**src/rtl/arinc_scan_reader.sv**
```systemverilog
// Frame-strobed scanner that reads the six ARINC429 receive RAMs in channel/word order
// and streams the words, tagged with channel and word index, through a small credit-guarded FIFO.
module arinc_scan_reader #(
    parameter int         WORDS      = 32,
    parameter int         RD_LAT     = 2,
    parameter int         FIFO_DEPTH = 4,
    parameter logic [5:0] CH_MASK    = 6'b111111
) (
    input  logic        clock,
    input  logic        reset,
    input  logic        start,
    output logic        busy,
    output logic        done,
    output logic [4:0]  rd_arinc1,
    output logic [4:0]  rd_arinc2,
    output logic [4:0]  rd_arinc3,
    output logic [4:0]  rd_arinc4,
    output logic [4:0]  rd_arinc5,
    output logic [4:0]  rd_arinc6,
    input  logic [15:0] arinc_1_outp,
    input  logic [15:0] arinc_2_outp,
    input  logic [15:0] arinc_3_outp,
    input  logic [15:0] arinc_4_outp,
    input  logic [15:0] arinc_5_outp,
    input  logic [15:0] arinc_6_outp,
    output logic [15:0] out_data,
    output logic [2:0]  out_chan,
    output logic [4:0]  out_word,
    output logic        out_valid,
    input  logic        out_ready
);

    localparam int AW = $clog2(FIFO_DEPTH);
    localparam int CW = AW + 1;

    typedef enum logic [1:0] {
        S_IDLE  = 2'd0,
        S_ISSUE = 2'd1,
        S_DRAIN = 2'd2,
        S_DONE  = 2'd3
    } state_t;

    function automatic logic [2:0] lowest_en(input logic [5:0] m);
        logic [2:0] r;
        r = 3'd0;
        for (int i = 5; i >= 0; i--) begin
            if (m[i]) r = 3'(i);
        end
        return r;
    endfunction

    function automatic logic [2:0] highest_en(input logic [5:0] m);
        logic [2:0] r;
        r = 3'd0;
        for (int i = 0; i < 6; i++) begin
            if (m[i]) r = 3'(i);
        end
        return r;
    endfunction

    function automatic logic [2:0] next_en(input logic [2:0] c, input logic [5:0] m);
        logic [2:0] r;
        r = c;
        for (int i = 5; i >= 0; i--) begin
            if (m[i] && (3'(i) > c)) r = 3'(i);
        end
        return r;
    endfunction

    localparam logic [2:0] FIRST_CH  = lowest_en(CH_MASK);
    localparam logic [2:0] LAST_CH   = highest_en(CH_MASK);
    localparam logic [4:0] LAST_WORD = 5'(WORDS - 1);

    state_t          r_state;
    state_t          w_state_nx;
    logic [2:0]      r_chan;
    logic [4:0]      r_word;
    logic [2:0]      w_cur_chan;
    logic [4:0]      w_cur_word;
    logic            w_last;
    logic            w_issue;
    logic            w_credit;
    logic [2:0]      w_inflight;
    logic [7:0]      w_used;
    logic [4:0]      r_rd [6];
    logic [RD_LAT-1:0] r_pv;
    logic [2:0]      r_pc [RD_LAT];
    logic [4:0]      r_pw [RD_LAT];
    logic [15:0]     r_fd [FIFO_DEPTH];
    logic [2:0]      r_fc [FIFO_DEPTH];
    logic [4:0]      r_fw [FIFO_DEPTH];
    logic [AW-1:0]   r_wp;
    logic [AW-1:0]   r_rp;
    logic [CW-1:0]   r_cnt;
    logic            w_push;
    logic            w_pop;
    logic [15:0]     w_cap_data;
    logic            r_busy;
    logic            r_done;

    // In IDLE the first read of a scan is issued on the start edge itself.
    always_comb begin
        if (r_state == S_IDLE) begin
            w_cur_chan = FIRST_CH;
            w_cur_word = 5'd0;
        end else begin
            w_cur_chan = r_chan;
            w_cur_word = r_word;
        end
    end

    assign w_last = (w_cur_word == LAST_WORD) && (w_cur_chan == LAST_CH);

    // Reads still travelling through the RAM pipeline reserve FIFO space.
    always_comb begin
        w_inflight = 3'd0;
        for (int i = 0; i < RD_LAT; i++) begin
            w_inflight = w_inflight + {2'b00, r_pv[i]};
        end
    end

    assign w_used   = 8'(r_cnt) + 8'(w_inflight);
    assign w_credit = (w_used < 8'(FIFO_DEPTH));
    assign w_push   = r_pv[RD_LAT-1];
    assign w_pop    = (r_cnt != CW'(0)) && out_ready;

    // Next-state and issue decision.
    always_comb begin
        w_state_nx = r_state;
        w_issue    = 1'b0;
        case (r_state)
            S_IDLE: begin
                if (start) begin
                    if (CH_MASK == 6'd0) begin
                        w_state_nx = S_DONE;
                    end else begin
                        w_issue    = 1'b1;
                        w_state_nx = w_last ? S_DRAIN : S_ISSUE;
                    end
                end else begin
                    w_state_nx = S_IDLE;
                end
            end
            S_ISSUE: begin
                if (w_credit) begin
                    w_issue    = 1'b1;
                    w_state_nx = w_last ? S_DRAIN : S_ISSUE;
                end else begin
                    w_state_nx = S_ISSUE;
                end
            end
            S_DRAIN: begin
                // Leave as the final word is accepted so done follows it by one cycle.
                if ((w_inflight == 3'd0) &&
                    ((r_cnt == CW'(0)) || ((r_cnt == CW'(1)) && out_ready))) begin
                    w_state_nx = S_DONE;
                end else begin
                    w_state_nx = S_DRAIN;
                end
            end
            S_DONE:  w_state_nx = S_IDLE;
            default: w_state_nx = S_IDLE;
        endcase
    end

    // State register.
    always_ff @(posedge clock or posedge reset) begin
        if (reset) begin
            r_state <= S_IDLE;
        end else begin
            r_state <= w_state_nx;
        end
    end

    // Registered status outputs decoded from the next state.
    always_ff @(posedge clock or posedge reset) begin
        if (reset) begin
            r_busy <= 1'b0;
            r_done <= 1'b0;
        end else begin
            r_busy <= (w_state_nx == S_ISSUE) || (w_state_nx == S_DRAIN);
            r_done <= (w_state_nx == S_DONE);
        end
    end

    // Scan position and RAM address drive; only the addressed channel is non-zero.
    always_ff @(posedge clock or posedge reset) begin
        if (reset) begin
            r_chan <= 3'd0;
            r_word <= 5'd0;
            for (int c = 0; c < 6; c++) r_rd[c] <= 5'd0;
        end else if (w_issue) begin
            for (int c = 0; c < 6; c++) begin
                r_rd[c] <= (3'(c) == w_cur_chan) ? w_cur_word : 5'd0;
            end
            if (w_cur_word == LAST_WORD) begin
                r_word <= 5'd0;
                r_chan <= next_en(w_cur_chan, CH_MASK);
            end else begin
                r_word <= w_cur_word + 5'd1;
                r_chan <= w_cur_chan;
            end
        end
    end

    // Tag pipeline aligned with the RAM read latency.
    always_ff @(posedge clock or posedge reset) begin
        if (reset) begin
            r_pv <= '0;
            for (int i = 0; i < RD_LAT; i++) begin
                r_pc[i] <= 3'd0;
                r_pw[i] <= 5'd0;
            end
        end else begin
            r_pv[0] <= w_issue;
            r_pc[0] <= w_cur_chan;
            r_pw[0] <= w_cur_word;
            for (int i = 1; i < RD_LAT; i++) begin
                r_pv[i] <= r_pv[i-1];
                r_pc[i] <= r_pc[i-1];
                r_pw[i] <= r_pw[i-1];
            end
        end
    end

    always_comb begin
        case (r_pc[RD_LAT-1])
            3'd0:    w_cap_data = arinc_1_outp;
            3'd1:    w_cap_data = arinc_2_outp;
            3'd2:    w_cap_data = arinc_3_outp;
            3'd3:    w_cap_data = arinc_4_outp;
            3'd4:    w_cap_data = arinc_5_outp;
            3'd5:    w_cap_data = arinc_6_outp;
            default: w_cap_data = 16'd0;
        endcase
    end

    // Output FIFO; credit on issue guarantees a push never meets a full buffer.
    always_ff @(posedge clock or posedge reset) begin
        if (reset) begin
            r_wp  <= AW'(0);
            r_rp  <= AW'(0);
            r_cnt <= CW'(0);
            for (int i = 0; i < FIFO_DEPTH; i++) begin
                r_fd[i] <= 16'd0;
                r_fc[i] <= 3'd0;
                r_fw[i] <= 5'd0;
            end
        end else begin
            if (w_push) begin
                r_fd[r_wp] <= w_cap_data;
                r_fc[r_wp] <= r_pc[RD_LAT-1];
                r_fw[r_wp] <= r_pw[RD_LAT-1];
                r_wp       <= r_wp + AW'(1);
            end
            if (w_pop) begin
                r_rp <= r_rp + AW'(1);
            end
            case ({w_push, w_pop})
                2'b10:   r_cnt <= r_cnt + CW'(1);
                2'b01:   r_cnt <= r_cnt - CW'(1);
                default: r_cnt <= r_cnt;
            endcase
        end
    end

    assign busy      = r_busy;
    assign done      = r_done;
    assign out_valid = (r_cnt != CW'(0));
    assign out_data  = r_fd[r_rp];
    assign out_chan  = r_fc[r_rp];
    assign out_word  = r_fw[r_rp];
    assign rd_arinc1 = r_rd[0];
    assign rd_arinc2 = r_rd[1];
    assign rd_arinc3 = r_rd[2];
    assign rd_arinc4 = r_rd[3];
    assign rd_arinc5 = r_rd[4];
    assign rd_arinc6 = r_rd[5];

endmodule

```
**config.mk**
```make
export PLATFORM = asap7
export DESIGN_NAME = arinc_scan_reader
export DESIGN_NICKNAME = d
export VERILOG_FILES = /design/src/rtl/arinc_scan_reader.sv
export SDC_FILE = /design/constraint.sdc
export NUM_CORES = 1
export LEC_CHECK = 0
export BUFFER_PORTS_ARGS = -buffer_cell BUFx2_ASAP7_75t_R
export CELL_PAD_IN_SITES_DETAIL_PLACEMENT = 1
export CELL_PAD_IN_SITES_GLOBAL_PLACEMENT = 1
export CORE_UTILIZATION = 25
export CORNER = BC
export DETAILED_ROUTE_END_ITERATION = 10
export GPL_ROUTABILITY_DRIVEN = 0
export PLACE_DENSITY = 0.48
export SYNTH_ARGS = -nofsm -noshare
export SYNTH_HDL_FRONTEND = slang
export SYNTH_SLANG_ARGS = --single-unit
```
**constraint.sdc**
```tcl
# times in ps, capacitances in fF
create_clock -name clock -period 1150 [get_ports clock]
set_input_delay 230 -clock clock [delete_from_list [all_inputs] [get_ports clock]]
set_output_delay 230 -clock clock [all_outputs]
set_load 10 [all_outputs]
```
* Word level (Yosys, flattened, before mapping)
Cells that the tools add are included.
** Word-level totals
- Flip-flop bits (word level) :: 163
- Input bits :: 100
** Operators by class
- $add $sub $neg :: 7
- Order comparisons :: 9
- Equality and inequality tests :: 21
- Mux-type cells :: 43
- Bitwise gates (word level) :: 2
- Reductions and logical operators :: 14
** Operator list (number)
- 16-bit one-hot mux with 6 select lines :: 1
- 64-bit bitwise mux :: 1
- 5-bit 2-to-1 mux :: 11
- 16-bit 2-to-1 mux :: 3
- 16-bit binary-select mux with 2-bit select :: 1
- 16-bit demux with 2-bit select :: 1
- 3-bit 2-to-1 mux :: 10
- 20-bit bitwise mux :: 1
- 12-bit bitwise mux :: 1
- 3-bit logical NOT :: 4
- 5-bit binary-select mux with 2-bit select :: 1
- 5-bit demux with 2-bit select :: 1
- 2-bit equality test (second input constant) :: 5
- 3-bit equality test (second input constant) :: 3
- 2-bit one-hot mux with 4 select lines :: 1
- 3-bit binary-select mux with 2-bit select :: 1
- 3-bit demux with 2-bit select :: 1
- 2-bit by 1-bit equality test with 1-bit output (second input constant) :: 3
- 2-bit by 3-bit equality test with 1-bit output (first input constant) :: 2
- 3-bit by 1-bit equality test with 1-bit output (second input constant) :: 2
- 3-bit by 2-bit equality test with 1-bit output (second input constant) :: 2
- 3-bit equality test (first input constant) :: 2
- 3-bit >= comparator (second input constant) :: 2
- 2-bit by 3-bit greater-than comparator with 1-bit output (first input constant) :: 2
- other kinds (22) :: 34

* Depth between registers and ports, before layout
Gate-level depths: netlist of run 1.
- Depth in word-level cells :: 9
- Mapped depth :: 8
- Depth with buffers taken out :: 6

* Worst setup path before layout of run 1
No wires, ideal clock.
- Path type :: register to output
- From :: register r_rp[0]
- To :: output out_chan[0]
- Data arrival time :: 163.6 ps
- Required time :: 920.0 ps
- Setup slack :: 756.4 ps
- Cell stages (with the launch flop) :: 6
- Path buffers :: 3
- Cell sequence :: DFFASRHQNx1 BUFx2 BUFx2 BUFx2 AO21x1 AO21x1
** On the way
- Longest elaborated chain between the ends :: 4
** RTL lines
- start: declaration :: line 93 : logic [AW-1:0] r_rp;
- start signal: assignment :: line 257 : r_rp <= r_rp + AW'(1);
- 2-bit inverter with 3-bit output (implied by the code) :: line 271 : assign out_chan = r_fc[r_rp];
- 3-bit binary-select mux with 2-bit select :: line 271
- 3-bit 2-to-1 mux (implied by the code) (2 in a row) :: line 271
- end: declaration :: line 27 : output logic [2:0] out_chan,
Every way passes these cells. The select of a mux whose other input is x is not followed.

* Worst setup path after layout of run 1
- From :: register r_rp[1]
- To :: output out_data[3]
** On the way
- Longest elaborated chain between the ends :: 4
** RTL lines
- 2-bit inverter with 3-bit output (implied by the code) :: line 270 : assign out_data = r_fd[r_rp];
- 16-bit binary-select mux with 2-bit select :: line 270
- 16-bit 2-to-1 mux (implied by the code) (2 in a row) :: line 270
- end: declaration :: line 26 : output logic [15:0] out_data,
Every way passes these cells. The select of a mux whose other input is x is not followed.

==> results of run 1 <==
[area by class of cell]
type / instances / area, um^2 / area share [%]
repair buffers: 161 / 11.93 / 7.824
clock buffers: 24 / 6.561 / 4.304
clock inverters: 8 / 0.9331 / 0.6121
multi-input cells: 548 / 54.21 / 35.56
well taps: 164 / 4.782 / 3.137
tie cells: 163 / 7.130 / 4.677
flip-flops and latches: 163 / 61.79 / 40.54
inverters: 115 / 5.103 / 3.348
[path summary, 6_finish.rpt]
check                      depth (start not counted)                     to                 from  slack (ps)
setup reg to reg                                   6  r_word[0]$_DFFE_PP0P_    r_pv[1]$_DFF_PP0_         734
hold reg to reg                                    1      r_pc[2]$_DFF_PP0_    r_pc[5]$_DFF_PP0_          25
setup / recovery                                   4            out_data[3]  r_rp[1]$_DFFE_PP0P_         556
min in group asynchronous                          2   r_fd[59]$_DFFE_PP0P_                reset         184
hold / removal                                     1      r_pc[2]$_DFF_PP0_    r_pc[5]$_DFF_PP0_          25
max in group asynchronous                          3   r_fw[15]$_DFFE_PP0P_                reset         770
[kinds of logic after synthesis]
logic type                 Yosys count  synth area share, %
xor gates and xnor gates             6               0.7635
AOI/OAI and AO/OA                  286                24.20
DFF                                163                49.03
buffers and inverters              178                7.925
and+or+nand+nor                    255                17.94
adders and majority gates            1               0.1041
other                                1              0.03471
[layout by cell type (no fill, tap or decap), types with 5 or more instances in the layout]
cell type,synthesis,routed
AND2x2,35,35
AND3x1,23,23
AO21x1,87,87
AO221x1,6,6
AO222x2,8,8
AO22x1,8,8
AO32x1,15,15
AOI21x1,15,15
BUFx16f,0,16
BUFx2,55,158
DFFASRHQNx1,163,163
INVx1,113,112
NAND2x1,116,116
NOR2x1,39,39
OA211x2,26,26
OA21x2,92,92
OAI21x1,21,21
OAI22x1,6,6
OR3x1,23,23
OR4x1,13,13
TIEHIx1,1,163
XNOR2x2,5,5
[layer usage]
layer | vias up | track usage, % | routed length, um
M1 | 3371 | - | -
M2 | 5306 | 17.75 | 1599
M3 | 352 | 12.47 | 1474
M4 | 101 | 3.621 | 274
M5 | 0 | 1.620 | 103
M6 | 0 | 0 | 0
M7 | - | 0 | 0
[critical path: cells and delay by family (launching register included)]
kind / cells / cell delay, ps
DFF: 1 / 101
buffers and inverters: 2 / 114
AOI/OAI and AO/OA: 2 / 78
[state kept, by name, indices dropped and copies added (netlist names)]
register / cells
rd_arinc1: 5
rd_arinc6: 5
rd_arinc5: 5
r_pw: 10
r_wp: 2
r_chan: 3
r_state: 2
r_cnt: 3
r_rp: 2
rd_arinc2: 5
r_pv: 2
r_word: 5
r_fw: 20
r_fc: 12
rd_arinc3: 5
r_pc: 6
busy: 1
rd_arinc4: 5
r_fd: 64
done: 1
[through the flow]
stage	util, %	power, mW
final	30.72	1.410
after global routing	30.72	1.468
after CTS	30.72	1.425
after detailed placement	29.21	1.156
after global placement	29.21	1.155
after floorplan	-	1.054
[power breakdown]
group	total (mW)	switching, mW	internal (mW)	leakage (nW)
sequential	0.422	0.0879	0.334	18.9
combinational	0.721	0.416	0.305	46.6
clock	0.266	0.0998	0.167	7.07
total	1.41	0.603	0.806	72.6
==> run_results.csv, run 1 <==
group,metric,value,unit
clock_tree,cts.sinks,163,
clock_tree,cts.clk_slew.worst_paths,11,ps
die,die_h,24.45,um
global_route,grt_overflow,0,
drt,drc,0,
placed_design,placed_area,144.9,um^2
layout,diodes,0,
clock_tree,cts_buffer_depth,2,
synthesis,ys.warnings.count,1,
synthesis,synth_most_common_cell,"DFFASRHQNx1",
sta,final_max_slew_viol_count,0,
pwr,ir_drop,0.002440,V
clock_tree,cts_max_level,4,
synthesis,synth-seq-area-share,49.03,%
worst_setup_path,setup.worst_path.end_class,"output pin",
sta,finalWorstSetupSlack,555.8,ps
synthesis,synth_top_area_share,49.03,%
drt,ant_nets,0,
synthesis,synth.ff_latch_count,163,
sta,tns,0,ps
worst_setup_path,required,920,ps
global_route,grt_max_degree,112,
die,core,496.2,um^2
clock_tree,cts_tree,"built",
layout,final_cells,1346,
synthesis,synth_area,126.0,um^2
layout,syn_to_final_growth,20.95,%
clock_tree,clk_latency,64,ps
drt,vias,9130,
die,io_pins,157,
worst_setup_path,cp.arrival,364,ps
synthesis,avgSynthCellArea,0.1416,um^2
clock_tree,postCtsSetupBuffers,0,
sta,setup_viol_count_final,0,
drt,drtIter0Drc,213,
synthesis,yosys_most_used_dff,"DFFASRHQNx1",
worst_setup_path,path_cells,"INVx1 -> OA211x2 -> AO21x1 -> BUFx2",
layout,fin_area,152.4,um^2
clock_tree,postCtsHoldBufs,0,
drt,routed_via_density,6.783,
global_route,grt_pass1_wl,5.161,mm
placed_design,dp.cells,1314,
sta,worst_pin_slew,313.2,ps
drt,wire_per_inst,2.564,um
sta,finClkSkew,7.764,ps
layout,nNetsFinal,1269,
synthesis,yosysUniqueCellTypes,34,
layout,drive_gt1_share,31.05,%
clock_tree,cts-root-buf,"BUFx8",
pwr,p_per_area,9248,mW/mm^2
min_path,hold_class,"reg -> reg",
sta,rsz0062_at_grt,"false",
sta,timing.hold.ws,24.81,ps
die,initial_core_util,25.40,%
drt,wl,3.451,mm
synthesis,synthArstFlopShare,100.0,%
placed_design,portBuffers,156,
placed_design,post-dp-hpwl,2.401,mm
worst_setup_path,path_max_fanout,25,
drt,firstDrtPassIters,3,
synthesis,postSynthCellCount,890,
synthesis,yosys-top-cells-count,"DFFASRHQNx1 (163), NAND2x1 (116), INVx1 (113)",
sta,min_period,594.2,ps
clock_tree,ctsResizeCount,0,
sta,max_freq,1683,MHz
placed_design,pre_cts_ws,609.0,ps
worst_setup_path,cp-start-kind,"register",
worst_setup_path,crit_path_max_incr_delay,101,ps
sta,post-route-period-util,51.67,%
clock_tree,cts_inserted_buffers,17,
global_route,grt_pass1_vias,8540,
outcome,outcome,"finished, final reports clean",
die,die_area,597.9,um^2
worst_setup_path,criticalPathCategory,"reg -> out",
sta,hold_viol_final,0,
synthesis,synth.area.top_cells,"DFFASRHQNx1 (49%), NAND2x1 (8.1%), OA21x2 (7.5%), AO21x1 (6.0%), INVx1 (3.9%)",
flow_run,max-cap-violations,0,
sta,slew_headroom,2.127,%
die,rows,82,
pwr,p_leak,72.56,nW
layout,n_fill_cell,2753,
die,die_w,24.45,um
worst_setup_path,crit_slowest_cell,"DFFASRHQNx1",
global_route,track_usage,7.160,%
synthesis,synth_top_area_cell,"DFFASRHQNx1",
Note: power is estimated with default switching activity, not from simulation.
==> inputs of run 2 (changes only) <==
--- a/config.mk
+++ b/config.mk
@@ -12,7 +12,7 @@
 export CORNER = BC
 export DETAILED_ROUTE_END_ITERATION = 10
 export GPL_ROUTABILITY_DRIVEN = 0
-export PLACE_DENSITY = 0.48
+export PLACE_DENSITY = 0.5
 export SYNTH_ARGS = -nofsm -noshare
 export SYNTH_HDL_FRONTEND = slang
 export SYNTH_SLANG_ARGS = --single-unit
==> constraint.sdc (replaced) <==
# times in ps, capacitances in fF
create_clock -name clock -period 494 [get_ports clock]
set_input_delay 98.8 -clock clock [delete_from_list [all_inputs] [get_ports clock]]
set_output_delay 98.8 -clock clock [all_outputs]
set_load 10 [all_outputs]
==> run 2 against run 1 <==
  * Flip-flop and latch count stayed put
  * Hold slack better by 3.0 ps
  * Setup slack worse by 470 ps
  * Critical path depth is 1 higher
  * Wire length is 3.1% lower
  * Register-to-register slack worse by 570 ps
  * Cell area is 0.75% higher
  * Global-route usage is 0.27 points lower
  * Die area stayed put
  * Final cell count is 0.30% higher
  * Core utilization is 0.23 points higher
  * Sequential power is 130% higher
  * Critical endpoint is now out_data[5]
  * Largest cell class unchanged
==> run_results.csv, run 2 (same netlist as run 1, synthesis figures left out) <==
group,metric,value,unit
outcome,outcome,"finished, final reports clean",
layout,syn_to_final_growth,21.85,%
clock_tree,cts-root-buf,"BUFx8",
layout,nNetsFinal,1273,
placed_design,portBuffers,156,
global_route,grt_max_degree,84,
worst_setup_path,cp-start-kind,"register",
clock_tree,cts_buffer_depth,2,
worst_setup_path,cp.arrival,307,ps
sta,min_period,405.9,ps
clock_tree,clk_latency,61,ps
sta,post-route-period-util,82.17,%
drt,firstDrtPassIters,4,
drt,drc,0,
pwr,p_leak,72.99,nW
sta,slew_headroom,28.72,%
drt,wl,3.343,mm
sta,worst_pin_slew,228.1,ps
worst_setup_path,path_max_fanout,83,
layout,reg_top3,"r_fd: 64 flops, r_fw: 20 flops, r_fc: 12 flops",
worst_setup_path,crit_path_max_incr_delay,85,ps
sta,tns,0,ps
die,io_pins,157,
pwr,p_per_area,21310,mW/mm^2
clock_tree,ctsResizeCount,0,
drt,ant_nets,0,
global_route,grt_pass1_vias,8485,
layout,layout_common_cells,"DFFASRHQNx1 (163), TIEHIx1 (163), BUFx2 (156)",
sta,setup_viol_count_final,0,
die,initial_core_util,25.40,%
clock_tree,cts.clk_slew.worst_paths,12,ps
global_route,grt_pass1_wl,5.030,mm
drt,wl_m2,1.518,mm
layout,drive_gt1_share,31.28,%
drt,wire_per_inst,2.476,um
global_route,track_usage,6.887,%
worst_setup_path,ff2ff_path_depth,8,
sta,finClkSkew,6.256,ps
pwr,ir_drop,0.006215,V
drt,routed_via_density,6.742,
worst_setup_path,required,395,ps
drt,vias,9102,
worst_setup_path,path_cells,"BUFx24 -> NAND2x1 -> OA211x2 -> AO21x1 -> BUFx2",
flow_run,max-cap-violations,0,
layout,diodes,0,
sta,final_max_slew_viol_count,0,
worst_setup_path,criticalPathCategory,"reg -> out",
worst_setup_path,crit_slowest_cell,"DFFASRHQNx1",
sta,finalWorstSetupSlack,88.08,ps
sta,hold_viol_final,0,
clock_tree,postCtsSetupBuffers,0,
die,die_h,24.45,um
drt,route.m4.wl,254,um
die,die_area,597.9,um^2
die,core,496.2,um^2
worst_setup_path,rrSetupSlack,165,ps
min_path,hold_class,"reg -> reg",
drt,wl_m3,1.472,mm
min_path,min_path_cells,1,
clock_tree,cts_inserted_buffers,17,
die,die_w,24.45,um
placed_design,pre_cts_ws,167.0,ps
global_route,grt_overflow,0,
placed_design,post-dp-hpwl,2.343,mm
sta,max_freq,2464,MHz
clock_tree,cts_tree,"built",
clock_tree,cts.sinks,163,
sta,rsz0062_at_grt,"false",
drt,drtIter0Drc,238,
die,rows,82,
layout,largest_register_ffs,64,
layout,regMostFlops,"r_fd",
clock_tree,cts_max_level,4,
clock_tree,postCtsHoldBufs,0,
worst_setup_path,setup.worst_path.end_class,"output pin",
==> run 2: cell types whose count changed in the layout (fill, tap and decap cells not counted), moves of 2 or more <==
cell,before,now
BUFx12,4,2
BUFx2,158,156
BUFx3,3,7
CKINVDCx6p67,0,3
INVx5,2,5
==> run 2: power by group <==
part | switching (mW) | total [mW] | internal (mW)
Combinational | 0.966 | 1.69 | 0.722
Sequential | 0.201 | 0.978 | 0.777
Clock | 0.249 | 0.606 | 0.357
Total | 1.42 | 3.27 | 1.86
==> run 2: stage by stage <==
| step | cells | hold slack (ps) | util, % | total power, mW | cell area (um^2) |
|---|---|---|---|---|---|
| finish | 1350 | 27.84 | 30.95 | 3.272 | 153.6 |
| global route | 1350 | 27.39 | 30.95 | 3.409 | 153.6 |
| CTS | 1350 | 28.24 | 30.95 | 3.313 | 153.6 |
| detailed placement | 1318 | 31.31 | 29.34 | 2.699 | 145.6 |
| global placement | 1318 | 31.22 | 29.34 | 2.696 | 145.6 |
| floorplan | 1052 | 30.83 | - | 2.453 | 133.1 |
==> run 2: routing by layer <==
| layer | vias to the layer above | track usage, % | share of wire [%] |
|---|---|---|---|
| M1 | 3379 | - | - |
| M7 | - | 0 | 0 |
| M2 | 5271 | 16.82 | 45 |
| M3 | 360 | 12.41 | 44 |
| M5 | 0 | 1.722 | 2.9 |
| M4 | 92 | 3.032 | 7.6 |
| M6 | 0 | 0 | 0 |
==> run 2: final timing paths <==
kind	start	to
min	r_pc[5]$_DFF_PP0_	r_pc[2]$_DFF_PP0_
min in group asynchronous	reset	r_fd[9]$_DFFE_PP0P_
max reg2reg	r_pv[1]$_DFF_PP0_	rd_arinc1[1]$_DFFE_PP0P_
max	r_rp[0]$_DFFE_PP0P_	out_data[5]
min reg2reg	r_pc[5]$_DFF_PP0_	r_pc[2]$_DFF_PP0_
max in group asynchronous	reset	r_fd[6]$_DFFE_PP0P_
==> run 2: critical path, delay by kind of cell (launching register included) <==
kind                   cells  cell delay (ps)
and+or+nand+nor            1               24
buffers and inverters      2               69
DFF                        1               85
AOI/OAI and AO/OA          2               34
==> run 2: cell type report <==
class,count,area (um^2)
Fill cell,2741,342.6
Sequential cell,163,61.79
Multi-Input combinational cell,548,54.21
Timing Repair Buffer,165,12.57
Tie cell,163,7.130
Clock buffer,19,5.774
Inverter,115,5.103
Tap cell,164,4.782
Clock inverter,13,2.216
==> inputs of run 3 (changes only) <==
--- a/config.mk
+++ b/config.mk
@@ -12,7 +12,7 @@
 export CORNER = BC
 export DETAILED_ROUTE_END_ITERATION = 10
 export GPL_ROUTABILITY_DRIVEN = 0
-export PLACE_DENSITY = 0.5
+export PLACE_DENSITY = 0.48
 export SYNTH_ARGS = -nofsm -noshare
 export SYNTH_HDL_FRONTEND = slang
 export SYNTH_SLANG_ARGS = --single-unit
==> constraint.sdc (replaced) <==
# times in ps, capacitances in fF
create_clock -name clock -period 400 [get_ports clock]
set_input_delay 80 -clock clock [delete_from_list [all_inputs] [get_ports clock]]
set_output_delay 80 -clock clock [all_outputs]
set_load 10 [all_outputs]
==> run 3 against run 2 <==
  * Core utilization down 0.11 points
  * Setup slack worse by 35 ps
  * Hold slack about the same
  * Largest power group unchanged
  * Highest routed layer unchanged
==> run_results.csv, run 3 (same netlist as run 1, synthesis figures left out) <==
group,metric,value,unit
outcome,outcome,"finished, final reports clean",
clock_tree,cts_buffer_depth,2,
sta,finalWorstSetupSlack,53.17,ps
drt,routed_via_density,6.681,
global_route,track_usage,6.853,%
pwr,seqPwrFrac,29.6,%
placed_design,portBuffers,156,
drt,wire_per_inst,2.461,um
drt,vias,9039,
worst_setup_path,cp.arrival,267,ps
clock_tree,cts.clk_slew.worst_paths,11,ps
pwr,p_leak,73.28,nW
pwr,p_int,2.290,mW
worst_setup_path,cp-start-kind,"register",
sta,rsz0062_at_grt,"false",
layout,syn_to_final_growth,21.44,%
clock_tree,cts-root-buf,"BUFx8",
layout,layout_common_cells,"DFFASRHQNx1 (163), TIEHIx1 (163), BUFx2 (156)",
worst_setup_path,crit_buf_inv,2,
sta,tns,0,ps
sta,hold_viol_final,0,
layout,reg_top3,"r_fd: 64 flops, r_fw: 20 flops, r_fc: 12 flops",
placed_design,post-dp-hpwl,2.313,mm
pwr,power.switching_fraction,43.09,%
placed_design,placed_area,145.7,um^2
clock_tree,cts_inserted_buffers,17,
sta,setup_viol_count_final,0,
pwr,p_sw,1.734,mW
layout,final_cells,1353,
worst_setup_path,path_max_fanout,25,
worst_setup_path,crit_family,"buffers and inverters",
global_route,grt_max_degree,99,
clock_tree,postCtsHoldBufs,0,
pwr,pwr-share-clk,18.5,%
die,io_pins,157,
drt,drtIter0Drc,189,
sta,finClkSkew,5.805,ps
layout,fin_area,153.0,um^2
clock_tree,ctsResizeCount,0,
layout,nNetsFinal,1276,
worst_setup_path,criticalPathCategory,"reg -> out",
global_route,grt_overflow,0,
die,core,496.2,um^2
layout,diodes,0,
drt,firstDrtPassIters,3,
clock_tree,clk_latency,61,ps
placed_design,pre_cts_ws,97.41,ps
layout,drive_gt1_share,31.46,%
worst_setup_path,required,320,ps
clock_tree,cts.sinks,163,
layout,n_fill_cell,2756,
layout,regMostFlops,"r_fd",
clock_tree,cts_tree,"built",
layout,final_core_util,30.85,%
sta,slew_headroom,22.68,%
placed_design,dp.cells,1321,
clock_tree,postCtsSetupBuffers,0,
die,die_area,597.9,um^2
min_path,hold_class,"reg -> reg",
global_route,grt_pass1_wl,5.000,mm
worst_setup_path,rrSetupSlack,93,ps
die,die_w,24.45,um
drt,wl_m3,1.458,mm
sta,post-route-period-util,86.71,%
flow_run,max-cap-violations,0,
pwr,ir_drop,0.006062,V
drt,drc,0,
worst_setup_path,path_cells,"INVx1 -> OA211x2 -> AO21x1 -> BUFx2",
pwr,p_comb_share,51.9,%
worst_setup_path,setup.worst_path.end_class,"output pin",
drt,wl,3.330,mm
worst_setup_path,crit_path_max_incr_delay,57,ps
drt,route.m4.wl,234,um
pwr,p_per_area,26290,mW/mm^2
sta,worst_pin_slew,247.4,ps
die,initial_core_util,25.40,%
sta,min_period,346.8,ps
layout,largest_register_ffs,64,
drt,wl_m2,1.525,mm
die,rows,82,
global_route,grt_pass1_vias,8625,
sta,final_max_slew_viol_count,0,
die,die_h,24.45,um
sta,max_freq,2883,MHz
drt,ant_nets,0,
clock_tree,cts_max_level,4,
pwr,finalPower,4.024,mW
worst_setup_path,crit_slowest_cell,"OA211x2",
sta,timing.hold.ws,27.79,ps
-- run 3: changes by cell type in the layout (fill, tap and decap cells not counted) --
cell          before  now
INVx5              5    6
CKINVDCx6p67       3    1
BUFx3              7    8
BUFx12             2    1
CKINVDCx5p33       1    0
BUFx6f             1    4
BUFx24             1    0
BUFx8              1    4
INVx3              3    2
INVx4              3    4
-- run 3: power by group through the flow --
stage                     clock network, mW  registers (mW)  logic, mW
final                                 0.743            1.19       2.09
after global routing                  0.779            1.21       2.20
after CTS                             0.760            1.19       2.12
after detailed placement                  0            1.20       2.12
after global placement                    0            1.21       2.11
after floorplan                           0            1.15       1.88
-- run 3: path summary, 6_finish.rpt --
path,start,to,cells past startpoint
setup / recovery,r_rp[1]$_DFFE_PP0P_,out_data[2],4
hold reg to reg,r_pw[9]$_DFF_PP0_,r_pw[4]$_DFF_PP0_,1
hold / removal,r_pw[9]$_DFF_PP0_,r_pw[4]$_DFF_PP0_,1
max in group asynchronous,reset,r_fw[14]$_DFFE_PP0P_,3
setup reg to reg,r_pv[1]$_DFF_PP0_,r_word[1]$_DFFE_PP0P_,6
min in group asynchronous,reset,r_fd[13]$_DFFE_PP0P_,2
-- run 3: layout make-up --
class | instances | area [um^2] | share of cell area, %
Tap cell | 164 | 4.782 | 3.125
Timing Repair Buffer | 168 | 12.66 | 8.269
Sequential cell | 163 | 61.79 | 40.37
Clock buffer | 21 | 6.065 | 3.963
Inverter | 115 | 5.103 | 3.334
Tie cell | 163 | 7.130 | 4.658
Multi-Input combinational cell | 548 | 54.21 | 35.42
Clock inverter | 11 | 1.312 | 0.8574
-- run 3: worst register-to-register path, stage by stage (launching register included) --
cell and delay [ps]:
DFFASRHQNx1 80, MAJx2 38, OA21x2 20, OAI21x1 13
INVx2 43, OA211x2 88, AOI21x1 10
-- run 3: metal layers --
layer	vias up	part of all wire, %	global-route usage [%]
M1	3385	-	-
M2	5240	46	16.73
M3	321	44	12.46
M5	0	3.3	1.962
M4	93	7.0	2.665
M6	0	0	0
M7	-	0	0
